File: config.mk
export PLATFORM = ihp-sg13g2
export DESIGN_NAME = bitmap_wave_player
export DESIGN_NICKNAME = d
export VERILOG_FILES = /design/src/rtl/bitmap_wave_player.sv
export SDC_FILE = /design/constraint.sdc
export NUM_CORES = 1
export LEC_CHECK = 0
export BUFFER_PORTS_ARGS = -buffer_cell sg13g2_buf_2
export CAP_MARGIN = 0
export CORE_ASPECT_RATIO = 1.1
export CORE_UTILIZATION = 60
export CTS_CLUSTER_DIAMETER = 40
export DETAILED_ROUTE_END_ITERATION = 8
export PLACE_DENSITY = 0.91
export SYNTH_ARGS = -nofsm -noshare
export SYNTH_HDL_FRONTEND = slang
export SYNTH_SLANG_ARGS = --single-unit
File: constraint.sdc
create_clock -name clk -period 4.3 [get_ports clk]
set_clock_uncertainty 0.15 [all_clocks]
set_input_delay 0.86 -clock clk [delete_from_list [all_inputs] [get_ports clk]]
set_output_delay 0.86 -clock clk [all_outputs]
set_load 0.005 [all_outputs]
File: src/rtl/bitmap_wave_player.sv
// Bitmap waveform player: replays a writable column memory onto ROWS lines with
// per-column hold, one-shot/loop/ping-pong modes. Optional macro: BLANK_GAP_EN.
module bitmap_wave_player #(
  parameter  int ROWS   = 12,
  parameter  int COLS   = 32,
  parameter  int HOLD_W = 8,
  localparam int AW     = $clog2(COLS)
) (
  input  logic              clk,
  input  logic              reset,
  input  logic              wr_en,
  input  logic [AW-1:0]     wr_addr,
  input  logic [ROWS-1:0]   wr_data,
  input  logic              start,
  input  logic              stop,
  input  logic [1:0]        mode,
  input  logic [AW:0]       len,
  input  logic [HOLD_W-1:0] hold,
  output logic [ROWS-1:0]   signals,
  output logic              busy,
  output logic              done,
  output logic [AW-1:0]     col_idx
);

`ifdef BLANK_GAP_EN
  typedef enum logic [1:0] {IDLE, PLAY, GAP} state_t;
`else
  typedef enum logic [1:0] {IDLE, PLAY} state_t;
`endif

  state_t            state, state_n;
  logic [ROWS-1:0]   mem [COLS];
  logic [HOLD_W-1:0] cnt, cnt_n, hold_q;
  logic [AW:0]       len_q;
  logic [1:0]        mode_q;
  logic [AW-1:0]     col_n, turn_col;
  logic              dir, dir_n;
  logic              launch, enter, blank, turn, busy_n, done_n;
  logic              len_ok, is_loop, is_pp, last;

  always_ff @(posedge clk) begin
    if (wr_en) mem[wr_addr] <= wr_data;
  end

  assign len_ok  = (len != '0) && (32'(len) <= 32'(COLS));
  assign is_loop = (mode_q == 2'b01);
  assign is_pp   = (mode_q == 2'b10);
  assign last    = ({1'b0, col_idx} == len_q - 1'b1);

  always_comb begin
    state_n  = state;
    col_n    = col_idx;
    cnt_n    = cnt;
    dir_n    = dir;
    busy_n   = busy;
    done_n   = 1'b0;
    launch   = 1'b0;
    enter    = 1'b0;
    blank    = 1'b0;
    turn     = 1'b0;
    turn_col = '0;
    case (state)
      IDLE: begin
        if (start && !stop && len_ok) begin
          launch  = 1'b1;
          state_n = PLAY;
          col_n   = '0;
          cnt_n   = 1;
          dir_n   = 1'b0;
          enter   = 1'b1;
          busy_n  = 1'b1;
        end
      end
      PLAY: begin
        if (stop) begin
          state_n = IDLE;
          col_n   = '0;
          cnt_n   = '0;
          busy_n  = 1'b0;
          blank   = 1'b1;
        end else if (cnt == hold_q) begin
          cnt_n = 1;
          if (is_pp) begin
            // len=1 ping-pong has no turnaround: column 0 is simply re-entered
            if (len_q == 1) begin
              enter = 1'b1;
              col_n = '0;
            end else if (!dir && last) begin
              dir_n = 1'b1; turn = 1'b1; turn_col = col_idx - 1'b1;
            end else if (dir && col_idx == '0) begin
              dir_n = 1'b0; turn = 1'b1; turn_col = col_idx + 1'b1;
            end else begin
              enter = 1'b1;
              col_n = dir ? col_idx - 1'b1 : col_idx + 1'b1;
            end
          end else if (last) begin
            if (is_loop) begin
              turn = 1'b1; turn_col = '0;
            end else begin
              state_n = IDLE;
              col_n   = '0;
              cnt_n   = '0;
              busy_n  = 1'b0;
              done_n  = 1'b1;
              blank   = 1'b1;
            end
          end else begin
            enter = 1'b1;
            col_n = col_idx + 1'b1;
          end
        end else begin
          cnt_n = cnt + 1'b1;
        end
      end
`ifdef BLANK_GAP_EN
      GAP: begin
        if (stop) begin
          state_n = IDLE;
          col_n   = '0;
          cnt_n   = '0;
          busy_n  = 1'b0;
          blank   = 1'b1;
        end else if (cnt == hold_q) begin
          // direction was already flipped on the way in
          state_n = PLAY;
          cnt_n   = 1;
          enter   = 1'b1;
          col_n   = is_loop ? '0 : (dir ? col_idx - 1'b1 : col_idx + 1'b1);
        end else begin
          cnt_n = cnt + 1'b1;
        end
      end
`endif
      default: state_n = IDLE;
    endcase
    if (turn) begin
`ifdef BLANK_GAP_EN
      state_n = GAP;
      blank   = 1'b1;
`else
      enter = 1'b1;
      col_n = turn_col;
`endif
    end
  end

  always_ff @(posedge clk or negedge reset) begin
    if (!reset) begin
      state   <= IDLE;
      col_idx <= '0;
      cnt     <= '0;
      dir     <= 1'b0;
      busy    <= 1'b0;
      done    <= 1'b0;
      signals <= '0;
      mode_q  <= '0;
      len_q   <= '0;
      hold_q  <= '0;
    end else begin
      state   <= state_n;
      col_idx <= col_n;
      cnt     <= cnt_n;
      dir     <= dir_n;
      busy    <= busy_n;
      done    <= done_n;
      // read-first: mem write in the same cycle lands after this sample
      if (enter)      signals <= mem[col_n];
      else if (blank) signals <= '0;
      if (launch) begin
        mode_q <= mode;
        len_q  <= len;
        hold_q <= (hold == '0) ? HOLD_W'(1) : hold;
      end
    end
  end

endmodule

==> impl_metrics.py, run 1 <==
metrics = {
    "outcome": {
        "status": "finished, violations left",
        "violations": "max-fanout violations",
    },
    "detailed_routing": {
        "via_per_inst": 6.956,
        "vias": 14544,
        "dr.pass1.iters": 5,
        "routed_wl_um": 80090,
        "ant_nets": 0,
        "drt_iter0_markers": 1188,
        "avgRoutedWirePerCell_um": 38.30,
        "metal2_length_um": 42400,
        "drc": 0,
        "route.metal4.wl_um": 6168,
        "wl_metal3_um": 31380,
        "top_layer": "Metal5",
    },
    "timing": {
        "fin_crit_sh_pct": 83.70,
        "period_needed_ns": 3.599,
        "setup_slack_ns": 0.7008,
        "drv_fanout": 1,
        "slew_headroom_pct": 71.97,
        "setup_viol": 0,
        "rsz0062_at_grt": "no",
        "hold_viol_final": 0,
        "fmax_mhz": 277.8,
        "worst_pin_slew_ns": 0.7028,
        "slew_viol_final": 0,
        "tns_ns": 0,
    },
    "clock_network": {
        "cts_setup_buffers": 0,
        "cts_max_path_buffers": 3,
        "cts_buffers": 85,
        "clk_pin_slew_ns": 0.02,
        "ctsRootBufferMaster": "buf_8",
        "clk_latency_ns": 0.41,
        "htreeDepth": 4,
        "cts_tree": "built",
        "clock-sinks": 428,
        "cts_hold_buf": 0,
        "post_cts_resized": 0,
    },
    "global_route": {
        "grt_max_degree": 17,
        "antenna_found_initial": 0,
        "grt_pass1_wl_um": 119400,
        "track_usage_pct": 12.71,
        "grt_remaining_overflow": 0,
        "grt_pass1_vias": 14823,
    },
    "synthesis": {
        "synth.avg_cell_area_um2": 24.40,
        "ys_types": 39,
        "synth_area_um2": 37580,
        "seq_area_frac_synth_pct": 55.80,
        "yosys_warnings": 1,
        "synth-seq-cells": 428,
        "syn_inst": 1540,
        "synth-main-ff-cell": "dfrbpq_1",
    },
    "cells_and_area": {
        "syn_to_final_growth_pct": 20.15,
        "drive_above_1_share_pct": 9.182,
        "final_common_cell": "mux2_1",
        "mostFrequentLayoutCells": "mux2_1, dfrbpq_1, tiehi, buf_1, buf_16",
        "diodes": 0,
        "final_nets": 2080,
    },
    "critical_path": {
        "worstPathMaxFanout": 8,
        "r2r-end": "signals[6]",
        "worst-endpoint-required_ns": 4.41,
        "cp-end-kind": "flop",
        "cp-startpoint": "col_idx[1]",
        "cp.arrival_ns": 3.71,
        "crit_end": "signals[6]",
        "timing.rr.start": "col_idx[1]",
        "r2r_cells": 14,
        "criticalPathCategory": "reg2reg",
        "crit_path_start_kind": "flop",
        "rrSetupSlack_ns": 0.70,
    },
    "die": {
        "core_area_um2": 62100,
        "io_pins": 57,
        "start_util_pct": 60.52,
        "die_w_um": 273.6,
        "nWellTaps": 0,
        "die_y_um": 297.5,
        "placementRows": 69,
        "die_area_um2": 81400,
    },
    "placement": {
        "hpwl_um": 52310,
        "portBuffers": 56,
        "dp_slack_ns": 0.6167,
        "globalplace.congestion": 0.5134,
    },
    "power_and_ir_drop": {
        "p_leak_nw": 1487,
        "ir_worst_vdd_v": 0.003707,
        "powerDensity_nw_per_um2": 283.7,
    },
    "hold_path": {
        "worstHoldStart": "mem[15][2]",
        "hold_path.class": "reg2reg",
    },
    "flow_run": {
        "maxCapViolCount": 0,
    },
}
layout make-up:
cell class,instances,area (um2)
timing repair buffer,218,1691
sequential,428,20970
inverter,11,65.32
tie,384,2787
clock buffer,109,4792
clock inverter,27,177.8
multi-input combinational,914,14670
fill,2145,16940
synthesized netlist by cell type (15+ instances only):
| library cell | count | share of area (%) |
|---|---|---|
| a21oi_1 | 22 | 0.53 |
| a22oi_1 | 77 | 2.2 |
| and2_1 | 15 | 0.36 |
| and4_1 | 16 | 0.62 |
| buf_1 | 113 | 2.2 |
| buf_2 | 37 | 0.89 |
| buf_4 | 20 | 0.77 |
| dfrbpq_1 | 428 | 56 |
| mux2_1 | 473 | 23 |
| mux4_1 | 60 | 6.1 |
| nand2_1 | 42 | 0.81 |
| nor2_1 | 49 | 0.95 |
| nor3_1 | 19 | 0.46 |
| o21ai_1 | 40 | 0.97 |
| xnor2_1 | 16 | 0.62 |
state kept, by name (all words and copies together) (netlist names):
register  flops
hold_q        8
cnt           8
col_idx       5
mode_q        2
signals      12
dir           1
len_q         6
busy          1
mem         384
done          1
power by group:
group / switching, W / internal, W
Combinational: 0.000459 / 0.000589
Clock: 0.00147 / 0.00358
Sequential: 0.000332 / 0.00638
metal layers:
metal   GRT usage (%)  vias to the layer above
Metal1              -                     6657
Metal2          33.98                     7076
Metal3          17.55                      795
Metal4          1.281                       16
Metal5              0                        -
through the flow:
stage	utilization [%]	total power (W)	hold WS (ns)	cells	cell area (um2)
floorplan	-	0.007395	0.1373	1923	40360
global placement	64.71	0.007625	0.1531	1955	40190
detailed placement	64.71	0.007685	0.1576	1955	40190
CTS	72.72	0.01277	0.1665	2091	45160
global route	72.72	0.01309	0.1735	2091	45160
finish	72.72	0.01281	0.1656	2091	45160
worst min path at each step:
| stage | end | slack (ns) | cells after the start |
|---|---|---|---|
| 3_3_place_gp | cnt[7] | 0.15 | 2 |
| 5_1_grt | mem[7][9] | 0.17 | 1 |
| 4_1_cts | mem[18][4] | 0.17 | 1 |
| 2_1_floorplan | cnt[7] | 0.14 | 2 |
| 3_5_place_dp | hold_q[0] | 0.16 | 2 |
| 6_report | mem[15][2] | 0.17 | 1 |
critical path, cell delays in order, from the launching register on:
cell	delay [ns]
dfrbpq_1	0.18
buf_1	0.20
xnor2_1	0.14
a221oi_1	0.11
nor3_1	0.44
nand2_1	0.26
a21o_1	0.15
a221oi_1	0.26
buf_1	0.27
buf_1	0.32
buf_1	0.30
mux2_1	0.22
a22oi_1	0.17
and4_1	0.22
o21ai_1	0.08
kinds of logic (layout without fill, tap and decap cells):
logic type | Yosys count | in the layout | synth area share [%]
xor+xnor | 18 | 18 | 0.6953
mux | 533 | 533 | 28.92
other cells | 1 | 384 | 0.01931
compound gates | 155 | 155 | 4.294
simple gates | 208 | 208 | 5.132
flops | 428 | 428 | 55.80
buf+inv | 197 | 365 | 5.142
Power figures use the tool's default switching activity.
==> run 2, diff against run 1 <==
Settings changed: ABC_AREA set to 1, CORE_UTILIZATION 60 to 56, PLACE_DENSITY 0.91 to 0.89.
Clock period 4.3 ns to 3.1 ns, I/O delays scaled along.
==> impl_metrics.py, run 2 <==
metrics = {
    "outcome": {
        "status": "finished, violations left",
        "violations": "max-fanout violations",
    },
    "cells_and_area": {
        "final_cell_area_um2": 49160,
        "drive_above_1_share_pct": 10.29,
        "fillerInstances": 2920,
        "fin_util_pct": 68.56,
        "syn_to_final_growth_pct": 21.13,
        "multi_input_area_um2": 16120,
        "mostFrequentLayoutCells": "nand2_1, nand3_1, dfrbpq_1, o21ai_1, tiehi",
        "final_nets": 3267,
        "largest-register": "mem",
        "largest_reg_flops": 384,
        "diodes": 0,
        "register_area_um2": 20970,
        "final_common_cell": "nand2_1",
        "largestRegisters": "mem (384), signals (12)",
    },
    "synthesis": {
        "synth-main-ff-cell": "dfrbpq_1",
        "post-synth-top-count-cell": "nand2_1",
        "synth_area_um2": 40580,
        "synth-seq-cells": 428,
        "synth_top_area_share_pct": 51.67,
        "seq_area_frac_synth_pct": 51.67,
        "syn_inst": 2586,
        "yosys_warnings": 1,
        "ys_types": 33,
        "synth.avg_cell_area_um2": 15.69,
        "yosys-top-cells-area": "dfrbpq_1, nand2_1, nand3_1, o21ai_1, buf_1",
        "yosys.area.top_type": "dfrbpq_1",
        "yosys-top-cells-count": "nand2_1, nand3_1, dfrbpq_1",
    },
    "die": {
        "start_util_pct": 56.60,
        "core_area_um2": 71700,
        "placementRows": 74,
        "nWellTaps": 0,
        "die_w_um": 291.7,
        "die_area_um2": 92560,
        "die_y_um": 317.3,
        "io_pins": 57,
    },
    "clock_network": {
        "cts_tree": "built",
        "htreeDepth": 4,
        "clk_pin_slew_ns": 0.03,
        "clk_latency_ns": 0.33,
        "clock-sinks": 428,
        "cts_hold_buf": 0,
        "ctsRootBufferMaster": "buf_16",
        "cts_buffers": 91,
        "cts_max_path_buffers": 3,
    },
    "global_route": {
        "grt_pass1_wl_um": 153500,
        "track_usage_pct": 14.00,
        "busiest_layer": "Metal2",
        "antenna_found_initial": 0,
        "grt_max_degree": 17,
        "grt_pass1_vias": 20967,
        "grt_remaining_overflow": 0,
        "grt_use_metal2_pct": 36.81,
        "use_metal3_pct": 17.66,
        "metal4_usage_pct": 3.779,
    },
    "critical_path": {
        "cp-startpoint": "len_q[3]",
        "critPathBufInv": 5,
        "path_depth": 23,
        "r2r-end": "signals[3]",
        "worst-endpoint-required_ns": 3.15,
        "crit_path_start_kind": "flop",
        "timing.rr.start": "len_q[3]",
        "rrSetupSlack_ns": 0.02,
        "worstPathMaxFanout": 8,
        "cp_slowest_cell": "dfrbpq_1",
        "cpPeakStageDelay_ns": 0.20,
        "crit_chain": "nor2_1 > nand2_2 > a21oi_2 > a21oi_2 > nor2_2 > nand3_1 > buf_4 > nand2_2 > inv_1 > nand3_1 > nand3_1 > nand2_2 > nand2_2 > buf_1 > inv_8 > buf_2 > nand3_1 > nand3_1 > nand2_1 > nand2_1 > nand3_1 > nand3_1 > nand2_1",
        "cpMostUsedCell": "nand3_1",
        "cp-end-kind": "flop",
        "r2r_cells": 23,
        "path_delay_family": "simple AND/OR/NAND/NOR gates",
        "cp.arrival_ns": 3.12,
        "crit_end": "signals[3]",
        "criticalPathCategory": "reg2reg",
    },
    "power_and_ir_drop": {
        "finalPower_w": 0.01815,
        "ir_worst_vdd_v": 0.01129,
        "p_leak_nw": 1840,
        "powerDensity_nw_per_um2": 369.2,
    },
    "detailed_routing": {
        "dr.pass1.iters": 5,
        "drc": 0,
        "via_per_inst": 6.833,
        "vias": 22454,
        "metal2_length_um": 48590,
        "routed_wl_um": 101900,
        "avgRoutedWirePerCell_um": 31.00,
        "route.metal4.wl_um": 16500,
        "ant_nets": 0,
        "wl_metal3_um": 36270,
        "drt_iter0_markers": 2271,
    },
    "hold_path": {
        "whs_path_depth": 2,
        "hold_path.class": "reg2reg",
    },
    "timing": {
        "fin_crit_sh_pct": 99.24,
        "setup_viol": 0,
        "period_needed_ns": 3.076,
        "tns_ns": 0,
        "drv_fanout": 1,
        "hold_viol_final": 0,
        "fmax_mhz": 325.1,
        "holdWs_ns": 0.1353,
        "slew_viol_final": 0,
        "worst_pin_slew_ns": 0.4990,
        "slew_headroom_pct": 80.10,
    },
    "placement": {
        "placed_area_um2": 43770,
        "hpwl_um": 66700,
        "globalplace.congestion": 0.5550,
        "portBuffers": 56,
    },
    "flow_run": {
        "maxCapViolCount": 0,
    },
}
## run 2: cell families (layout without fill, tap and decap cells)
family / count (synthesis) / count (layout) / share of synthesized area [%]
AND/OR/NAND/NOR: 1378 / 1378 / 29.23
flip-flops: 428 / 428 / 51.67
XOR/XNOR: 17 / 17 / 0.6081
multiplexers: 9 / 9 / 0.4024
other: 1 / 384 / 0.01788
AO/OA/AOI/OAI: 419 / 419 / 9.452
buffers and inverters: 334 / 651 / 8.620
## run 2: worst min-delay path, cell delays in order (launching register included)
cell      delay (ns)
dfrbpq_1        0.17
nand2_1         0.04
o21ai_1         0.04
## run 2: worst min path at each step
stage / from / endpoint / slack, ns
final: mem[20][0] / mem[20][0] / 0.14
after global routing: mem[23][10] / mem[23][10] / 0.15
after CTS: mem[23][10] / mem[23][10] / 0.14
after detailed placement: mem[19][8] / mem[19][8] / 0.13
after global placement: mem[29][11] / mem[29][11] / 0.12
after floorplan: mem[23][0] / mem[23][0] / 0.12
## run 2: power breakdown
group | internal, W | switching (W)
clock network | 0.00522 | 0.00218
logic | 0.000643 | 0.000908
registers | 0.00878 | 0.000420
## run 2: per-layer routing
layer / share of wire (%) / up-vias
Metal1: - / 9913
Metal2: 48 / 10416
Metal3: 36 / 2040
Metal4: 16 / 85
Metal5: 0.49 / -
## run 2: repair_timing
item | in CTS | in global routing
gates resized for setup | 0 | 12
setup buffers | 0 | 10
endpoints found under the setup margin | 0 | 12
## run 2: per-stage QoR
| stage | worst slack, ns | instances |
|---|---|---|
| after global routing | -0.1278 | 3286 |
| after floorplan | 0.6775 | 2969 |
| after CTS | 0.007655 | 3276 |
| after global placement | 0.04392 | 3124 |
| after detailed placement | -0.06421 | 3126 |
| final | 0.02370 | 3286 |
## run 2: cell type report
cell class	count	share of cell area, %
Clock buffer	118	10.22
Clock inverter	32	0.4983
Inverter	70	0.8453
Multi-Input combinational cell	1823	32.79
Sequential cell	428	42.66
Tie cell	384	5.670
Timing Repair Buffer	431	7.312
==> run 3, diff against run 2 <==
--- a/config.mk
+++ b/config.mk
@@ -14,2 +14,3 @@
 export DETAILED_ROUTE_END_ITERATION = 8
+export GPL_TIMING_DRIVEN = 0
 export PLACE_DENSITY = 0.89
==> constraint.sdc (replaced) <==
create_clock -name clk -period 3.1 [get_ports clk]
set_clock_uncertainty 0.15 [all_clocks]
set_input_delay 0.465 -clock clk [delete_from_list [all_inputs] [get_ports clk]]
set_output_delay 0.465 -clock clk [all_outputs]
set_load 0.005 [all_outputs]
==> impl_metrics.py, run 3 (same netlist as run 2, synthesis figures left out) <==
metrics = {
    "detailed_routing": {
        "via_per_inst": 7.286,
        "routed_wl_um": 132100,
        "drt_iter0_markers": 3302,
        "drc": 0,
        "dr.pass1.iters": 5,
        "ant_nets": 0,
        "vias": 25128,
        "avgRoutedWirePerCell_um": 38.29,
    },
    "critical_path": {
        "worstPathMaxFanout": 8,
        "cp_slowest_cell": "buf_1",
        "criticalPathCategory": "reg2reg",
        "cpPeakStageDelay_ns": 0.21,
        "worst-endpoint-required_ns": 3.16,
        "cpMostUsedCell": "nand2_1",
        "cp.arrival_ns": 3.35,
        "cp-end-kind": "flop",
        "crit_path_start_kind": "flop",
    },
    "clock_network": {
        "ctsRootBufferMaster": "buf_16",
        "cts_tree": "built",
        "clk_latency_ns": 0.33,
        "clock-sinks": 428,
        "clk_pin_slew_ns": 0.02,
        "htreeDepth": 4,
        "cts_buffers": 87,
        "cts_max_path_buffers": 3,
    },
    "power_and_ir_drop": {
        "power.share.clock_pct": 40.1,
        "ir_worst_vdd_v": 0.007529,
        "finalPower_w": 0.01828,
        "p_seq_share_pct": 50.3,
        "p_int_w": 0.01458,
        "p_leak_nw": 1772,
        "powerDensity_nw_per_um2": 353.7,
        "switching_share_pct": 20.25,
        "p_switching_w": 0.003702,
        "power_frac_comb_pct": 9.6,
    },
    "timing": {
        "period_needed_ns": 3.294,
        "worst_pin_slew_ns": 0.7985,
        "fin_crit_sh_pct": 106.3,
        "rsz0062_at_grt": "yes",
        "fmax_mhz": 303.6,
        "slew_headroom_pct": 68.16,
        "setup_slack_ns": -0.1939,
        "hold_viol_final": 0,
        "setup_viol": 12,
        "tns_ns": -1.726,
        "holdWs_ns": 0.1361,
        "drv_fanout": 1,
        "slew_viol_final": 0,
    },
    "die": {
        "core_area_um2": 71700,
        "io_pins": 57,
        "placementRows": 74,
        "die_y_um": 317.3,
        "nWellTaps": 0,
        "start_util_pct": 56.60,
        "die_area_um2": 92560,
        "die_w_um": 291.7,
    },
    "global_route": {
        "antenna_found_initial": 0,
        "track_usage_pct": 15.91,
        "grt_pass1_vias": 21479,
        "grt_pass1_wl_um": 167600,
        "grt_max_degree": 17,
        "grt_remaining_overflow": 0,
    },
    "placement": {
        "dp.cells": 3232,
        "globalplace.congestion": 0.5881,
        "portBuffers": 53,
        "hpwl_um": 80330,
    },
    "cells_and_area": {
        "largest_reg_flops": 384,
        "drive_above_1_share_pct": 12.67,
        "syn_to_final_growth_pct": 27.38,
        "largestRegisters": "mem (384), signals (12)",
        "stdcell_count": 3449,
        "final_common_cell": "nand2_1",
        "fillerInstances": 2600,
        "fin_util_pct": 72.09,
        "mostFrequentLayoutCells": "nand2_1, nand3_1, dfrbpq_1, o21ai_1, buf_1",
        "final_nets": 3433,
        "largest-register": "mem",
        "diodes": 0,
    },
    "hold_path": {
        "hold_path.class": "reg2reg",
    },
    "outcome": {
        "violations": "max-fanout violations, negative setup slack",
        "status": "finished, violations left",
    },
    "flow_run": {
        "maxCapViolCount": 0,
    },
}
-- run 3: changes by cell type in the layout (fill, tap and decap cells not counted), sizes merged --
| cell | before | now |
|---|---|---|
| inv | 102 | 100 |
| buf | 549 | 714 |
-- run 3: what timing repair did --
item	4_1_cts	5_1_grt
gates resized for setup	47	84
hold buffers	0	0
gates cloned	0	0
pin swaps	19	61
hold endpoints to repair	0	0
setup buffers	7	72
endpoints found under the setup margin	12	12
-- run 3: layout make-up --
| cell class | instances | area (um2) | share of cell area (%) |
|---|---|---|---|
| tie | 384 | 2787 | 5.392 |
| multi-input combinational | 1823 | 16160 | 31.27 |
| clock inverter | 30 | 205.0 | 0.3966 |
| inverter | 70 | 419.1 | 0.8108 |
| clock buffer | 113 | 4930 | 9.537 |
| timing repair buffer | 340 | 3066 | 5.932 |
| sequential | 428 | 20970 | 40.57 |
| buffer | 261 | 3148 | 6.090 |
-- run 3: metal layers --
metal   vias to the layer above  global-route usage (%)  routed length, um
Metal1                    10271                       -                  -
Metal2                    11440                   38.56              53660
Metal3                     3141                   21.57              47870
Metal4                      276                   5.361              28570
Metal5                        -                  0.2789               1947
-- run 3: final timing paths --
kind | from | endpoint | slack (ns) | cells after the start
max in group asynchronous | reset | cnt[2] | 1.48 | 5
setup reg to reg | len_q[1] | signals[3] | -0.19 | 28
hold / removal | mem[20][6] | mem[20][6] | 0.14 | 2
hold reg to reg | mem[20][6] | mem[20][6] | 0.14 | 2
setup / recovery | len_q[1] | signals[3] | -0.19 | 28
min in group asynchronous | reset | len_q[2] | 0.31 | 2
-- run 3: per-stage QoR --
stage                     setup slack [ns]  area, um2
after global placement              0.1246      43840
after CTS                          0.01007      50750
after floorplan                     0.8325      43360
after global routing               -0.3234      51690
final                              -0.1939      51690
after detailed placement           -0.9564      45370
-- run 3: power by group through the flow --
stage          Clock (W)  Sequential [W]  Combinational (W)
2_1_floorplan          0         0.00904            0.00108
3_3_place_gp           0         0.00913            0.00134
3_5_place_dp           0         0.00917            0.00146
4_1_cts          0.00721         0.00914            0.00153
5_1_grt          0.00749         0.00924            0.00186
6_report         0.00733         0.00920            0.00175
-- run 3: critical path: cells and delay by family, from the launching register on --
kind / cells / cell delay, ns
xor+xnor: 1 / 0.12
buf+inv: 6 / 0.65
flops: 1 / 0.18
simple gates: 21 / 2.05
